`config.mk`:
```
export PLATFORM = asap7
export DESIGN_NAME = serialrx
export DESIGN_NICKNAME = d
export VERILOG_FILES = /design/src/rtl/serial_pkg.sv /design/src/rtl/serial_sync.sv /design/src/rtl/serialrx.sv
export SDC_FILE = /design/constraint.sdc
export NUM_CORES = 1
export LEC_CHECK = 0
export ABC_AREA = 0
export BUFFER_PORTS_ARGS = -buffer_cell BUFx2_ASAP7_75t_R
export CORE_UTILIZATION = 25
export CORNER = WC
export DETAILED_ROUTE_END_ITERATION = 7
export SLEW_MARGIN = 40
export SYNTH_ARGS = -nofsm -noshare
export SYNTH_HDL_FRONTEND = slang
export SYNTH_SLANG_ARGS = --single-unit
```
`constraint.sdc`:
```
# times in ps, capacitances in fF
create_clock -name clk -period 700 [get_ports clk]
set_input_delay 35 -clock clk [delete_from_list [all_inputs] [get_ports clk]]
set_output_delay 35 -clock clk [all_outputs]
set_load 1 [all_outputs]
```
`src/rtl/serial_pkg.sv`:
```
// Shared definitions for the serial transmit/receive blocks.
// Holds the receiver state encoding and the common framing constants.
package serial_pkg;

    localparam int DATA_BITS        = 8;
    localparam int DEFAULT_BAUD_DIV = 5209;

    typedef enum logic [2:0] {
        RX_IDLE,
        RX_START,
        RX_DATA,
        RX_STOP,
        RX_WAIT_IDLE
    } rx_state_t;

endpackage

```
`src/rtl/serial_sync.sv`:
```
// Multi-flop synchronizer for an asynchronous level input.
// Flops preset to 1 so an idle-high line stays idle through reset.
module serial_sync #(
    parameter int STAGES = 2
) (
    input  logic clk,
    input  logic rst_n,
    input  logic d,
    output logic q
);

    logic [STAGES-1:0] ff;

    always_ff @(posedge clk or negedge rst_n) begin
        if (!rst_n) begin
            ff <= '1;
        end else begin
            ff <= {ff[STAGES-2:0], d};
        end
    end

    assign q = ff[STAGES-1];

endmodule

```
`src/rtl/serialrx.sv`:
```
// 8N1 UART receiver: centre-sampled frames, held data byte, valid/ack handshake.
// Handshake: rx_valid stays high until a cycle with rx_ack=1 and rx_valid=1.
module serialrx
    import serial_pkg::*;
#(
    parameter int BAUD_DIV    = DEFAULT_BAUD_DIV,
    parameter int SYNC_STAGES = 2
) (
    input  logic       clk,
    input  logic       rst_n,
    input  logic       rx,
    output logic [7:0] data,
    output logic       rx_valid,
    input  logic       rx_ack,
    output logic       frame_err,
    output logic       overrun,
    output logic       busy
);

    localparam int CW = $clog2(BAUD_DIV);
    localparam logic [CW-1:0] CNT_LAST = CW'(BAUD_DIV - 1);
    localparam logic [CW-1:0] CNT_HALF = CW'(BAUD_DIV / 2 - 1);
    localparam logic [2:0]    LAST_BIT = 3'(DATA_BITS - 1);

    logic                 rx_s;
    logic                 rx_prev;
    rx_state_t            state;
    logic [CW-1:0]        cnt;
    logic [2:0]           bit_idx;
    logic [DATA_BITS-1:0] shift;

    serial_sync #(.STAGES(SYNC_STAGES)) u_sync (
        .clk   (clk),
        .rst_n (rst_n),
        .d     (rx),
        .q     (rx_s)
    );

    always_ff @(posedge clk or negedge rst_n) begin
        if (!rst_n) begin
            state     <= RX_IDLE;
            rx_prev   <= 1'b1;
            cnt       <= '0;
            bit_idx   <= '0;
            shift     <= '0;
            data      <= '0;
            rx_valid  <= 1'b0;
            frame_err <= 1'b0;
            overrun   <= 1'b0;
            busy      <= 1'b0;
        end else begin
            rx_prev   <= rx_s;
            frame_err <= 1'b0;
            overrun   <= 1'b0;
            if (rx_ack && rx_valid) begin
                rx_valid <= 1'b0;
            end
            case (state)
                RX_IDLE: begin
                    cnt <= '0;
                    if (rx_prev && !rx_s) begin
                        state <= RX_START;
                        busy  <= 1'b1;
                    end
                end
                RX_START: begin
                    // Half-bit check rejects glitches shorter than half a bit.
                    if (cnt == CNT_HALF) begin
                        cnt <= '0;
                        if (rx_s) begin
                            state <= RX_IDLE;
                            busy  <= 1'b0;
                        end else begin
                            state   <= RX_DATA;
                            bit_idx <= '0;
                        end
                    end else begin
                        cnt <= cnt + 1'b1;
                    end
                end
                RX_DATA: begin
                    if (cnt == CNT_LAST) begin
                        cnt            <= '0;
                        shift[bit_idx] <= rx_s;
                        if (bit_idx == LAST_BIT) begin
                            state <= RX_STOP;
                        end else begin
                            bit_idx <= bit_idx + 1'b1;
                        end
                    end else begin
                        cnt <= cnt + 1'b1;
                    end
                end
                RX_STOP: begin
                    if (cnt == CNT_LAST) begin
                        cnt  <= '0;
                        data <= shift;
                        if (rx_s) begin
                            // A same-cycle ack consumes the old byte, so no overrun.
                            rx_valid <= 1'b1;
                            overrun  <= rx_valid && !rx_ack;
                            state    <= RX_IDLE;
                            busy     <= 1'b0;
                        end else begin
                            frame_err <= 1'b1;
                            state     <= RX_WAIT_IDLE;
                        end
                    end else begin
                        cnt <= cnt + 1'b1;
                    end
                end
                RX_WAIT_IDLE: begin
                    if (rx_s) begin
                        state <= RX_IDLE;
                        busy  <= 1'b0;
                    end
                end
                default: begin
                    state <= RX_IDLE;
                    busy  <= 1'b0;
                end
            endcase
        end
    end

endmodule

```
# Yosys cells after proc, flatten, opt, wreduce, memory -nomap -nowiden
# Cells that the tools add are included.
word_totals:
  regBits: 42
  latchBits: 0
  output_inout_bits: 12
  n_memories: 0
  mem_bits_rw: 0
  wordCells: 81
  romBits: 0
  inputBits: 4
classes:
  div_mod_pow: 0
  order_cmp: 2
  reduce_logical: 15
  mux: 35
  shift: 0
  mul: 0
  bitwise_logic: 1
  n_eq_ne: 15
  n_addsub: 2
op_table:
  columns: ["cell", "n"]
  rows:
  - ["13-bit case mux with 3 select lines", 1]
  - ["3-bit two-way mux", 11]
  - ["13-bit two-way mux", 2]
  - ["1-bit two-way mux", 15]
  - ["3-bit case mux with 5 select lines", 1]
  - ["2-bit inequality test, second input constant", 7]
  - ["13-bit by 1-bit adder with 13-bit output, second input constant", 1]
  - ["13-bit by 12-bit == test with 1-bit output, second input constant", 1]
  - ["13-bit == test, second input constant", 1]
  - ["8-bit bitwise mux", 1]
  - ["3-bit by 2-bit == test with 1-bit output, second input constant", 2]
  - ["3-bit == test, second input constant", 2]
  - ["3-bit case mux with 2 select lines", 1]
  - ["6-bit AND reduction", 1]
  - ["1-bit case mux with 5 select lines", 1]
  - ["5-bit AND reduction", 1]
  - ["1-bit logical AND", 4]
  - ["3-bit by 4-bit less-than comparator with 1-bit output, second input constant", 1]
  - ["2-bit AND reduction", 2]
  - ["4-bit AND reduction", 1]
  - ["3-bit by 1-bit adder with 3-bit output, second input constant", 1]
  - ["1-bit demux with 3-bit select", 1]
  - ["3-bit by 1-bit == test with 1-bit output, second input constant", 1]
  - ["3-bit by 1-bit >= comparator with 1-bit output, second input constant", 1]
  - ["other kinds (8)", 9]

# Longest topological paths before layout
# Gate-level depths: netlist of the first run.
logic_depth:
  word_depth: 5
  mapped_depth: 8
  ltp_nobuf: 5

# By module
# Synthesis of the first run repeated with hierarchy kept, for this count alone.
unflattened:
  hier_cells: 217
  hier_area_um2: 31.697
modules_own_cells:
  columns: ["mod", "seq_area_each_um2", "n_inst", "area_each_um2", "cells_per_inst"]
  rows:
  - ["serialrx", 15.163, 1, 30.749, 212]
  - ["serial_sync", 0.758, 1, 0.948, 5]

# Least setup slack after synthesis of the first run
# No wires, ideal clock.
synth_timing:
  path_type: "register to register"
  from: "reg cnt[0]"
  to: "reg cnt[4]"
  path_stages_with_launch: 9
  t_required_ps: 689.4
  arrival_time_ps: 428.8
  period_less_slack_ps: 439.4
  slack_ps: 260.6
  n_path_buf: 3
  setup_time_ps: 10.6
  path_cell_list: "DFFASRHQNx1 -> BUFx6f -> NAND2x1 -> OR5x1 -> BUFx3 -> OR3x1 -> AO211x2 -> OA211x2 -> BUFx6f"
synth_via:
  elab_chain_len: 3
  elab_cells_between_ends: 6
  cone_classes: "add/sub (1); eq/ne (2); mux (3)"
synth_rtl:
  columns: ["element", "line", "text"]
  rows:
  - ["from (decl)", "serialrx.sv:28", "logic [CW-1:0] cnt;"]
  - ["from (signal assigned)", "serialrx.sv:78", "cnt <= cnt + 1'b1;"]
  - ["from (signal assigned)", "serialrx.sv:91", "cnt <= cnt + 1'b1;"]
  - ["from (signal assigned)", "serialrx.sv:109", "cnt <= cnt + 1'b1;"]
  - ["13-bit by 1-bit adder with 13-bit output (tied with other cells)", "serialrx.sv:78, serialrx.sv:91, serialrx.sv:109", null]
  - ["13-bit two-way mux (on tied branches)", "serialrx.sv:68, serialrx.sv:82, serialrx.sv:95", null]
  - ["13-bit case mux with 3 select lines (*)", "serialrx.sv:58", "case (state)"]
# Mark *: on every way between the ends. The rest lies on a longest branch, timed or not.
# A chain may end at the register's enable or synchronous reset.

# Worst setup path after layout of the first run
layout_timing:
  from: "reg state[2]"
  to: "reg cnt[10]"
layout_via:
  elab_chain_len: 3
  elab_cells_between_ends: 7
  cone_classes: "eq/ne (3); mux (1); reduce/logical (3)"
layout_rtl:
  columns: ["element", "line", "text"]
  rows:
  - ["from (decl)", "serialrx.sv:27", "rx_state_t state;"]
  - ["from (signal assigned)", "serialrx.sv:41", "state <= RX_IDLE;"]
  - ["from (signal assigned)", "serialrx.sv:62", "state <= RX_START;"]
  - ["from (signal assigned)", "serialrx.sv:71", "state <= RX_IDLE;"]
  - ["3-bit by 2-bit == test with 1-bit output", "serialrx.sv:58", null]
  - ["2-bit OR reduction (no source line)", null, null]
  - ["13-bit case mux with 3 select lines or 3-bit nonzero test (tied branches)", null, null]
# Parallel ways exist; a longest one is shown, timed or not.

==> impl_metrics.csv, run 1 <==
group,metric,value,unit
run_status,outcome,"finished clean",
placement,place_ws,228,ps
drt,dr.pass1.iters,2,
cts,clockBufferDepth,2,
die,core.rowCount,42,
min_path,hold_class,"input pin to register",
critical_path,reg2reg_slack,223,ps
critical_path,startpoint_type,"register",
sta,timing.fmax,2090,MHz
layout,post_route_cells_drive_above_1_share,27.5,%
placement,placed_cells,363,
critical_path,critPathKind,"register to register",
sta,hold_violations,0,
drt,dr_total_vias,2271,
cts,path_clk_slew,41,ps
layout,nNetsFinal,298,
layout,syn_to_final_growth,17.3,%
sta,setup-tns-final,0,ps
synthesis,syn_inst,233,
critical_path,max_stage_delay,131,ps
critical_path,r2r_cells,5,
layout,fillCellCount,610,
cts,clk_latency,83,ps
drt,ant_nets,0,
drt,drt-wirelength-per-cell,1.55,microns
critical_path,path_max_fanout,9,
critical_path,endpoint,"cnt[10]$_DFFE_PN0P_",
synthesis,yosys_warnings,1,
drt,wl_m4,45,microns
power_and_ir_drop,leakagePower,388,nW
critical_path,crit_chain,"INVx1 > OR5x1 > OR4x1 > XNOR2x2 > AND2x2",
cts,htreeDepth,2,
sta,tightestPinTransition,146,ps
synthesis,synth_common_cells,"DFFASRHQNx1, INVx1, AND2x2",
synthesis,syn_avg_cell_area,0.145,sq um
run,cap_viol_max_count,0,
synthesis,synth_largest_area_cell,"DFFASRHQNx1",
critical_path,rr_startpoint,"state[2]$_DFFE_PN0P_",
sta,rsz0062_at_grt,"no",
sta,skew,6.07,ps
drt,viasPerCell,5.99,
grt,gr-total-overflow,0,
drt,drtIter0Drc,75,
critical_path,cp_slowest_cell,"DFFASRHQNx1",
synthesis,synth_top_area_share,47.2,%
synthesis,yosysUniqueCellTypes,27,
sta,slew_headroom,54.4,%
grt,grt_pass1_wl,978,microns
cts,cts-buffers-inserted,5,
die,core_area,131,sq um
power_and_ir_drop,ir_worst_vdd,1390,uV
cts,clock-sinks,42,
sta,layout_setup_ws,223,ps
drt,m3_length,296,microns
critical_path,endpoint_kind,"register",
die,dieArea,185,sq um
sta,final-setup-viol-count,0,
cts,root_buffer,"BUFx4",
placement,dp.final_hpwl,428,microns
cts,tritoncts,"built",
critical_path,worstSetupStartpoint,"state[2]$_DFFE_PN0P_",
critical_path,cp_data_arrival_time,532,ps
placement,numPortBuffers,15,
synthesis,synthArstFlopShare,100,%
cts,ctsResizeCount,0,
synthesis,ys_seq_area_share,47.2,%
layout,antenna_cells,0,
grt,grt_usage,4.10,%
synthesis,yosysMostFrequentCell,"DFFASRHQNx1",
min_path,hold_depth,4,
critical_path,r2r-end,"cnt[10]$_DFFE_PN0P_",
drt,routed_wl,587,microns
grt,grt_pass1_vias,2110,
placement,placed_area,38.1,sq um
die,boundaryPins,16,
sta,finalMaxSlewViolations,0,
grt,grt_max_degree,22,
layout,utilization,30.2,%
layout,regArea,15.9,sq um
synthesis,ys_ff_latch,42,
synthesis,yosys-top-cells-area,"DFFASRHQNx1, AND2x2, OR3x1, OAI21x1, INVx1",
sta,period_needed,477,ps
sta,min_period_over_period,68.2,%
die,fp.dieH,13.6,microns
synthesis,yosys_most_used_dff,"DFFASRHQNx1",
cts,postCtsSetupRepairBufs,0,
layout,multiInputGateArea,15.4,sq um
drt,wl_m2,239,microns
cts,hold_buffers,7,
die,die_w,13.6,microns
placement,place.gp.congestion,0.507,
drt,drc,0,
layout,final_cell_area,39.6,sq um
layout,final_cell_count_no_fill,379,
synthesis,syn_area,33.7,sq um
critical_path,cp_data_required_time,755,ps
power_and_ir_drop,powerDensity,3420,mW/mm^2
die,initial_utilization,25.7,%
[flip-flops by register name (all words and copies together), names as in the netlist, 2 cells and up]
name	flops
cnt	13
data	8
shift	8
bit_idx	3
state	3
u_sync.ff	2
[placed cells by master (no fill, tap or decap), types with 11 or more instances in the layout]
master	instances
AOI21x1	11
AND3x1	13
OAI21x1	13
OR3x1	18
DFFASRHQNx1	42
INVx1	31
AND2x2	24
BUFx2	24
NAND2x1	11
TIEHIx1	42
[critical path, delay by kind of cell (launching register included)]
family,cells,cell delay (ps)
buffers and inverters,1,70
XOR/XNOR,1,47
AND/OR/NAND/NOR,3,201
flip-flops,1,131
[layer usage]
metal	vias to the layer above	GRT usage [%]	share of wire, %
M1	873	-	-
M5	0	0.708	1.0
M3	90	8.55	50
M4	12	1.31	7.7
M2	1296	9.35	41
M6	0	0	0
M7	-	0	0
[per-stage QoR]
stage	power, mW	hold slack, ps
after floorplan	0.0978	-7.84
after global placement	0.0995	41.9
after detailed placement	0.0995	42.5
after CTS	0.136	0.0856
after global routing	0.141	8.32
final	0.135	8.19
[worst min path at each step]
stage                     startpoint                      to  slack [ps]
after floorplan                rst_n       rx_prev$_DFF_PN1_          -8
after global placement            rx  u_sync.ff[0]$_DFF_PN1_          42
after detailed placement          rx  u_sync.ff[0]$_DFF_PN1_          42
after CTS                         rx  u_sync.ff[0]$_DFF_PN1_        0.09
after global routing           rst_n  u_sync.ff[1]$_DFF_PN1_           8
final                         rx_ack       overrun$_DFF_PN0_           8
[cells by family after synthesis]
family                    after synthesis  synth area share, %
AOI/OAI and AO/OA                      43                 15.9
xor gates and xnor gates                4                 1.90
buffers and inverters                  42                 7.17
DFF                                    42                 47.2
other                                   1                0.130
and+or+nand+nor                       101                 27.7
[report_power, final]
part	leakage (nW)	switching, mW	internal (mW)	total (mW)
sequential	81.1	0.00707	0.0405	0.0477
clock	15.7	0.0196	0.0162	0.0358
combinational	291	0.0266	0.0248	0.0517
total	388	0.0533	0.0816	0.135
[final cells by class]
type	count	share of cell area (%)
clock buffers	6	1.81
flip-flops and latches	42	40.2
clock inverters	2	0.479
well taps	84	6.19
repair buffers	24	4.42
tie cells	42	4.64
multi-input cells	148	38.8
inverters	31	3.43
No activity file was read; power rests on OpenSTA's default activity.
==> inputs of run 2 (changes only) <==
- clock period: 700 -> 495 ps (I/O delays scaled with it)
==> impl_metrics.csv, run 2 (synthesized netlist as in run 1, its figures left out) <==
group,metric,value,unit
run_status,outcome,"finished clean",
sta,finalMaxSlewViolations,0,
sta,rsz0062_at_grt,"no",
drt,ant_nets,0,
layout,largest_reg_flops,13,
critical_path,endpoint,"cnt[4]$_DFFE_PN0P_",
power_and_ir_drop,leakagePower,403,nW
sta,min_period_over_period,92.0,%
critical_path,path_buf_inv,0,
critical_path,cpLargestDelayFamily,"simple AND/OR/NAND/NOR gates",
die,die_w,13.6,microns
power_and_ir_drop,p_sw,75.0,uW
cts,tritoncts,"built",
die,fp.dieH,13.6,microns
placement,dp.final_hpwl,447,microns
critical_path,rr_startpoint,"cnt[0]$_DFFE_PN0P_",
die,boundaryPins,16,
drt,wl_m4,35,microns
sta,setup-tns-final,0,ps
sta,hold_slack,3.37,ps
power_and_ir_drop,ir_worst_vdd,1740,uV
drt,m3_length,312,microns
cts,root_buffer,"BUFx4",
drt,viasPerCell,5.93,
min_path,hold_class,"input pin to register",
die,initial_utilization,25.7,%
layout,regMostFlops,"cnt",
grt,grt_pass1_wl,1.00,mm
critical_path,worstSetupStartpoint,"cnt[0]$_DFFE_PN0P_",
critical_path,path_max_fanout,13,
die,core.rowCount,42,
layout,antenna_cells,0,
grt,grt_pass1_vias,2158,
drt,wl_m2,254,microns
critical_path,path_depth,5,
placement,numPortBuffers,15,
placement,place.gp.congestion,0.528,
critical_path,critPathKind,"register to register",
power_and_ir_drop,p_sw_share,39.0,%
die,core_area,131,sq um
sta,slew_headroom,52.3,%
critical_path,r2r-end,"cnt[4]$_DFFE_PN0P_",
layout,post_route_cells_drive_above_1_share,30.1,%
critical_path,crit_chain,"NAND2x1 > OR5x1 > OR3x1 > AO211x2 > OA211x2",
critical_path,max_stage_delay,115,ps
run,cap_viol_max_count,0,
grt,gr-total-overflow,0,
cts,htreeDepth,2,
critical_path,cp_data_required_time,575,ps
cts,ctsResizeCount,0,
die,dieArea,185,sq um
sta,timing.fmax,2200,MHz
critical_path,reg2reg_slack,40,ps
placement,placed_cells,374,
grt,grt_usage,4.19,%
layout,syn_to_final_growth,19.7,%
cts,cts-buffers-inserted,5,
critical_path,startpoint_type,"register",
power_and_ir_drop,power_frac_comb,40.1,%
power_and_ir_drop,pwr-share-clk,25.9,%
layout,final_cell_mix,"DFFASRHQNx1, TIEHIx1, BUFx2, INVx1, AND2x2",
sta,hold_violations,0,
power_and_ir_drop,internal-power,117,uW
grt,grt_max_degree,23,
drt,drt-wirelength-per-cell,1.56,microns
power_and_ir_drop,p_total,193,uW
power_and_ir_drop,powerDensity,4770,mW/mm^2
sta,period_needed,455,ps
power_and_ir_drop,share_seq_of_total_power,34.1,%
cts,clk_latency,82,ps
drt,dr_total_vias,2312,
drt,dr.pass1.iters,4,
critical_path,cp_slowest_cell,"DFFASRHQNx1",
layout,fillCellCount,602,
cts,clockBufferDepth,2,
sta,final-setup-viol-count,0,
sta,skew,5.33,ps
layout,utilization,30.8,%
critical_path,r2r_cells,5,
drt,drc,0,
layout,top_regs,"cnt x13, data x8, shift x8",
drt,drtIter0Drc,93,
layout,nNetsFinal,309,
cts,path_clk_slew,38,ps
drt,routed_wl,608,microns
sta,tightestPinTransition,153,ps
critical_path,endpoint_kind,"register",
cts,clock-sinks,42,
critical_path,cp_data_arrival_time,535,ps
layout,final_cell_count_no_fill,390,
## run 2: cell count changes in the layout (fill, tap and decap cells not counted)
cell / previous run / this run
BUFx2: 24 / 35
INVx3: 1 / 0
INVx4: 0 / 1
INVx5: 0 / 1
INVx6: 1 / 0
## run 2: worst min path at each step
stage,cells after the start,end,start,slack [ps]
3_3_place_gp,1,u_sync.ff[0]$_DFF_PN1_,rx,32
4_1_cts,4,overrun$_DFF_PN0_,rx_ack,3
2_1_floorplan,0,rx_prev$_DFF_PN1_,rst_n,-18
3_5_place_dp,1,u_sync.ff[0]$_DFF_PN1_,rx,32
6_report,4,overrun$_DFF_PN0_,rx_ack,3
5_1_grt,4,rx_prev$_DFF_PN1_,rst_n,2
## run 2: per-stage QoR
step           area [sq um]  setup slack, ps
6_report               40.4             39.7
5_1_grt                40.4             28.6
4_1_cts                40.4             40.8
3_5_place_dp           38.9             43.8
3_3_place_gp           38.9             46.3
2_1_floorplan          35.5             55.6
## run 2: layer usage
metal	part of all wire, %	GRT usage, %	up-vias
M1	-	-	895
M2	42	9.78	1323
M3	51	8.61	84
M4	5.8	1.31	10
M5	0.82	0.663	0
M6	0	0	0
M7	0	0	-
## run 2: worst reg2reg max path, stage by stage, from the launching register on
cell and delay, ps:
DFFASRHQNx1 115, NAND2x1 22, OR5x1 105, OR3x1 75
AO211x2 65, OA211x2 71
## run 2: power groups by stage
stage	combinational, mW	clock (mW)	sequential (mW)
global route	0.0817	0.0533	0.0663
CTS	0.0770	0.0509	0.0656
floorplan	0.0721	0	0.0661
detailed placement	0.0758	0	0.0672
global placement	0.0758	0	0.0670
finish	0.0771	0.0498	0.0656
## run 2: what timing repair did
| item | 4_1_cts | 5_1_grt |
|---|---|---|
| hold endpoints to repair | 28 | 0 |
| hold buffers | 8 | 0 |
| setup buffers | 0 | 0 |
## run 2: area by class of cell
type                            instances  area (sq um)  share of cell area (%)
Clock buffer                            6         0.714                    1.77
Clock inverter                          2         0.190                   0.469
Inverter                               31          1.36                    3.36
Multi-Input combinational cell        148          15.4                    38.0
Sequential cell                        42          15.9                    39.4
Tap cell                               84          2.45                    6.07
Tie cell                               42          1.84                    4.55
Timing Repair Buffer                   35          2.55                    6.32
==> inputs of run 3 (changes only) <==
- clock period: 495 -> 380 ps (I/O delays scaled with it)
==> impl_metrics.csv, run 3 (synthesized netlist as in run 1, its figures left out) <==
group,metric,value,unit
drt,wl_m4,42,microns
min_path,hold_class,"input pin to register",
cts,htreeDepth,2,
layout,syn_to_final_growth,36.4,%
drt,dr.pass1.iters,2,
die,core_area,131,sq um
sta,rsz0062_at_grt,"yes",
sta,min_period_over_period,110,%
power_and_ir_drop,ir_worst_vdd,2520,uV
sta,tightestPinTransition,128,ps
die,core.rowCount,42,
die,boundaryPins,16,
cts,root_buffer,"BUFx4",
drt,dr_total_vias,2533,
sta,layout_setup_ws,-36.5,ps
placement,place.gp.congestion,0.517,
placement,dp.final_hpwl,481,microns
critical_path,rr_startpoint,"cnt[1]$_DFFE_PN0P_",
critical_path,endpoint_kind,"register",
cts,cts-buffers-inserted,5,
critical_path,reg2reg_slack,-36,ps
cts,clock-sinks,42,
critical_path,cp_data_arrival_time,470,ps
layout,regMostFlops,"cnt",
run_status,outcome,"finished, violations left",
sta,period_needed,416,ps
layout,top_regs,"cnt x13, data x8, shift x8",
critical_path,cp_data_required_time,433,ps
sta,slew_headroom,60.1,%
sta,final-setup-viol-count,36,
cts,clk_latency,82,ps
min_path,holdPathEnd,"u_sync.ff[0]$_DFF_PN1_",
drt,drc,0,
critical_path,worstSetupStartpoint,"cnt[1]$_DFFE_PN0P_",
sta,skew,6.05,ps
critical_path,critPathKind,"register to register",
layout,utilization,35.1,%
drt,routed_wl,640,microns
grt,grt_usage,4.46,%
layout,post_route_cells_drive_above_1_share,43.6,%
drt,ant_nets,0,
cts,path_clk_slew,36,ps
power_and_ir_drop,leakagePower,538,nW
sta,timing.fmax,2400,MHz
sta,finalMaxSlewViolations,0,
drt,m3_length,334,microns
power_and_ir_drop,powerDensity,6360,mW/mm^2
cts,tritoncts,"built",
layout,nNetsFinal,370,
drt,wl_m2,256,microns
run,cap_viol_max_count,0,
critical_path,path_max_fanout,4,
drt,drt-wirelength-per-cell,1.42,microns
die,die_w,13.6,microns
layout,mostFrequentLayoutCell,"BUFx2",
die,initial_utilization,25.7,%
run_status,violations,"setup timing",
sta,hold_slack,11.5,ps
drt,viasPerCell,5.62,
min_path,hold_depth,4,
grt,grt_max_degree,21,
critical_path,r2r_cells,5,
drt,drtIter0Drc,50,
grt,grt_pass1_vias,2399,
die,fp.dieH,13.6,microns
placement,numPortBuffers,15,
sta,hold_violations,0,
grt,gr-total-overflow,0,
cts,clockBufferDepth,2,
grt,grt_pass1_wl,1.06,mm
layout,final_cell_mix,"BUFx2, DFFASRHQNx1, TIEHIx1, INVx1, OR3x1",
min_path,min_from,"rx",
critical_path,r2r-end,"cnt[10]$_DFFE_PN0P_",
critical_path,startpoint_type,"register",
die,dieArea,185,sq um
layout,antenna_cells,0,
layout,largest_reg_flops,13,
## run 3: how the worst max path moves through the flow
stage	endpoint
5_1_grt	data[4]$_DFFE_PN0P_
4_1_cts	cnt[10]$_DFFE_PN0P_
6_report	cnt[10]$_DFFE_PN0P_
3_3_place_gp	shift[6]$_DFFE_PN0P_
3_5_place_dp	shift[6]$_DFFE_PN0P_
2_1_floorplan	cnt[1]$_DFFE_PN0P_
## run 3: area by class of cell
| class | count | area [sq um] |
|---|---|---|
| fill | 620 | 85.0 |
| multi-input combinational | 148 | 16.0 |
| sequential | 42 | 15.9 |
| timing repair buffer | 96 | 7.65 |
| tap | 84 | 2.45 |
| tie | 42 | 1.84 |
| inverter | 31 | 1.39 |
| clock buffer | 6 | 0.583 |
| clock inverter | 2 | 0.160 |
## run 3: what timing repair did
| item | 4_1_cts | 5_1_grt |
|---|---|---|
| hold buffers | 11 | 0 |
| setup buffers | 2 | 7 |
| setup endpoints to repair | 37 | 39 |
| hold endpoints to repair | 25 | 0 |
| gates resized for setup | 14 | 8 |
| pin swaps | 16 | 13 |
## run 3: critical path, cell delays in order (launching register included)
cell	delay, ps
DFFASRHQNx1	114
OR2x2	53
OR5x1	82
OR4x1	65
XNOR2x2	47
AND2x2	27
## run 3: metrics by stage
stage                     TNS [ps]  instance area [sq um]  cells  power [mW]  setup slack, ps
after CTS                     -895                   45.1    444       0.283            -36.7
after global placement        -815                   43.0    423       0.223            -31.3
after floorplan              -1147                   35.6    274       0.180            -53.6
final                         -900                   46.0    451       0.293            -36.5
after global routing         -1305                   46.0    451       0.306            -47.7
after detailed placement      -853                   43.0    423       0.223            -35.3
## run 3: power by group
| part | leakage, nW | switching, mW | internal, mW | total [mW] |
|---|---|---|---|---|
| sequential | 81.1 | 0.00734 | 0.0747 | 0.0821 |
| clock | 11.7 | 0.0342 | 0.0226 | 0.0568 |
| combinational | 445 | 0.0675 | 0.0861 | 0.154 |
## run 3: metal layers
| metal | vias to the layer above | global-route usage (%) | share of wire, % |
|---|---|---|---|
| M1 | 1017 | - | - |
| M2 | 1418 | 9.61 | 40 |
| M3 | 86 | 9.87 | 52 |
| M4 | 12 | 1.33 | 6.6 |
| M5 | 0 | 0.686 | 1.1 |
| M6 | 0 | 0 | 0 |
| M7 | - | 0 | 0 |
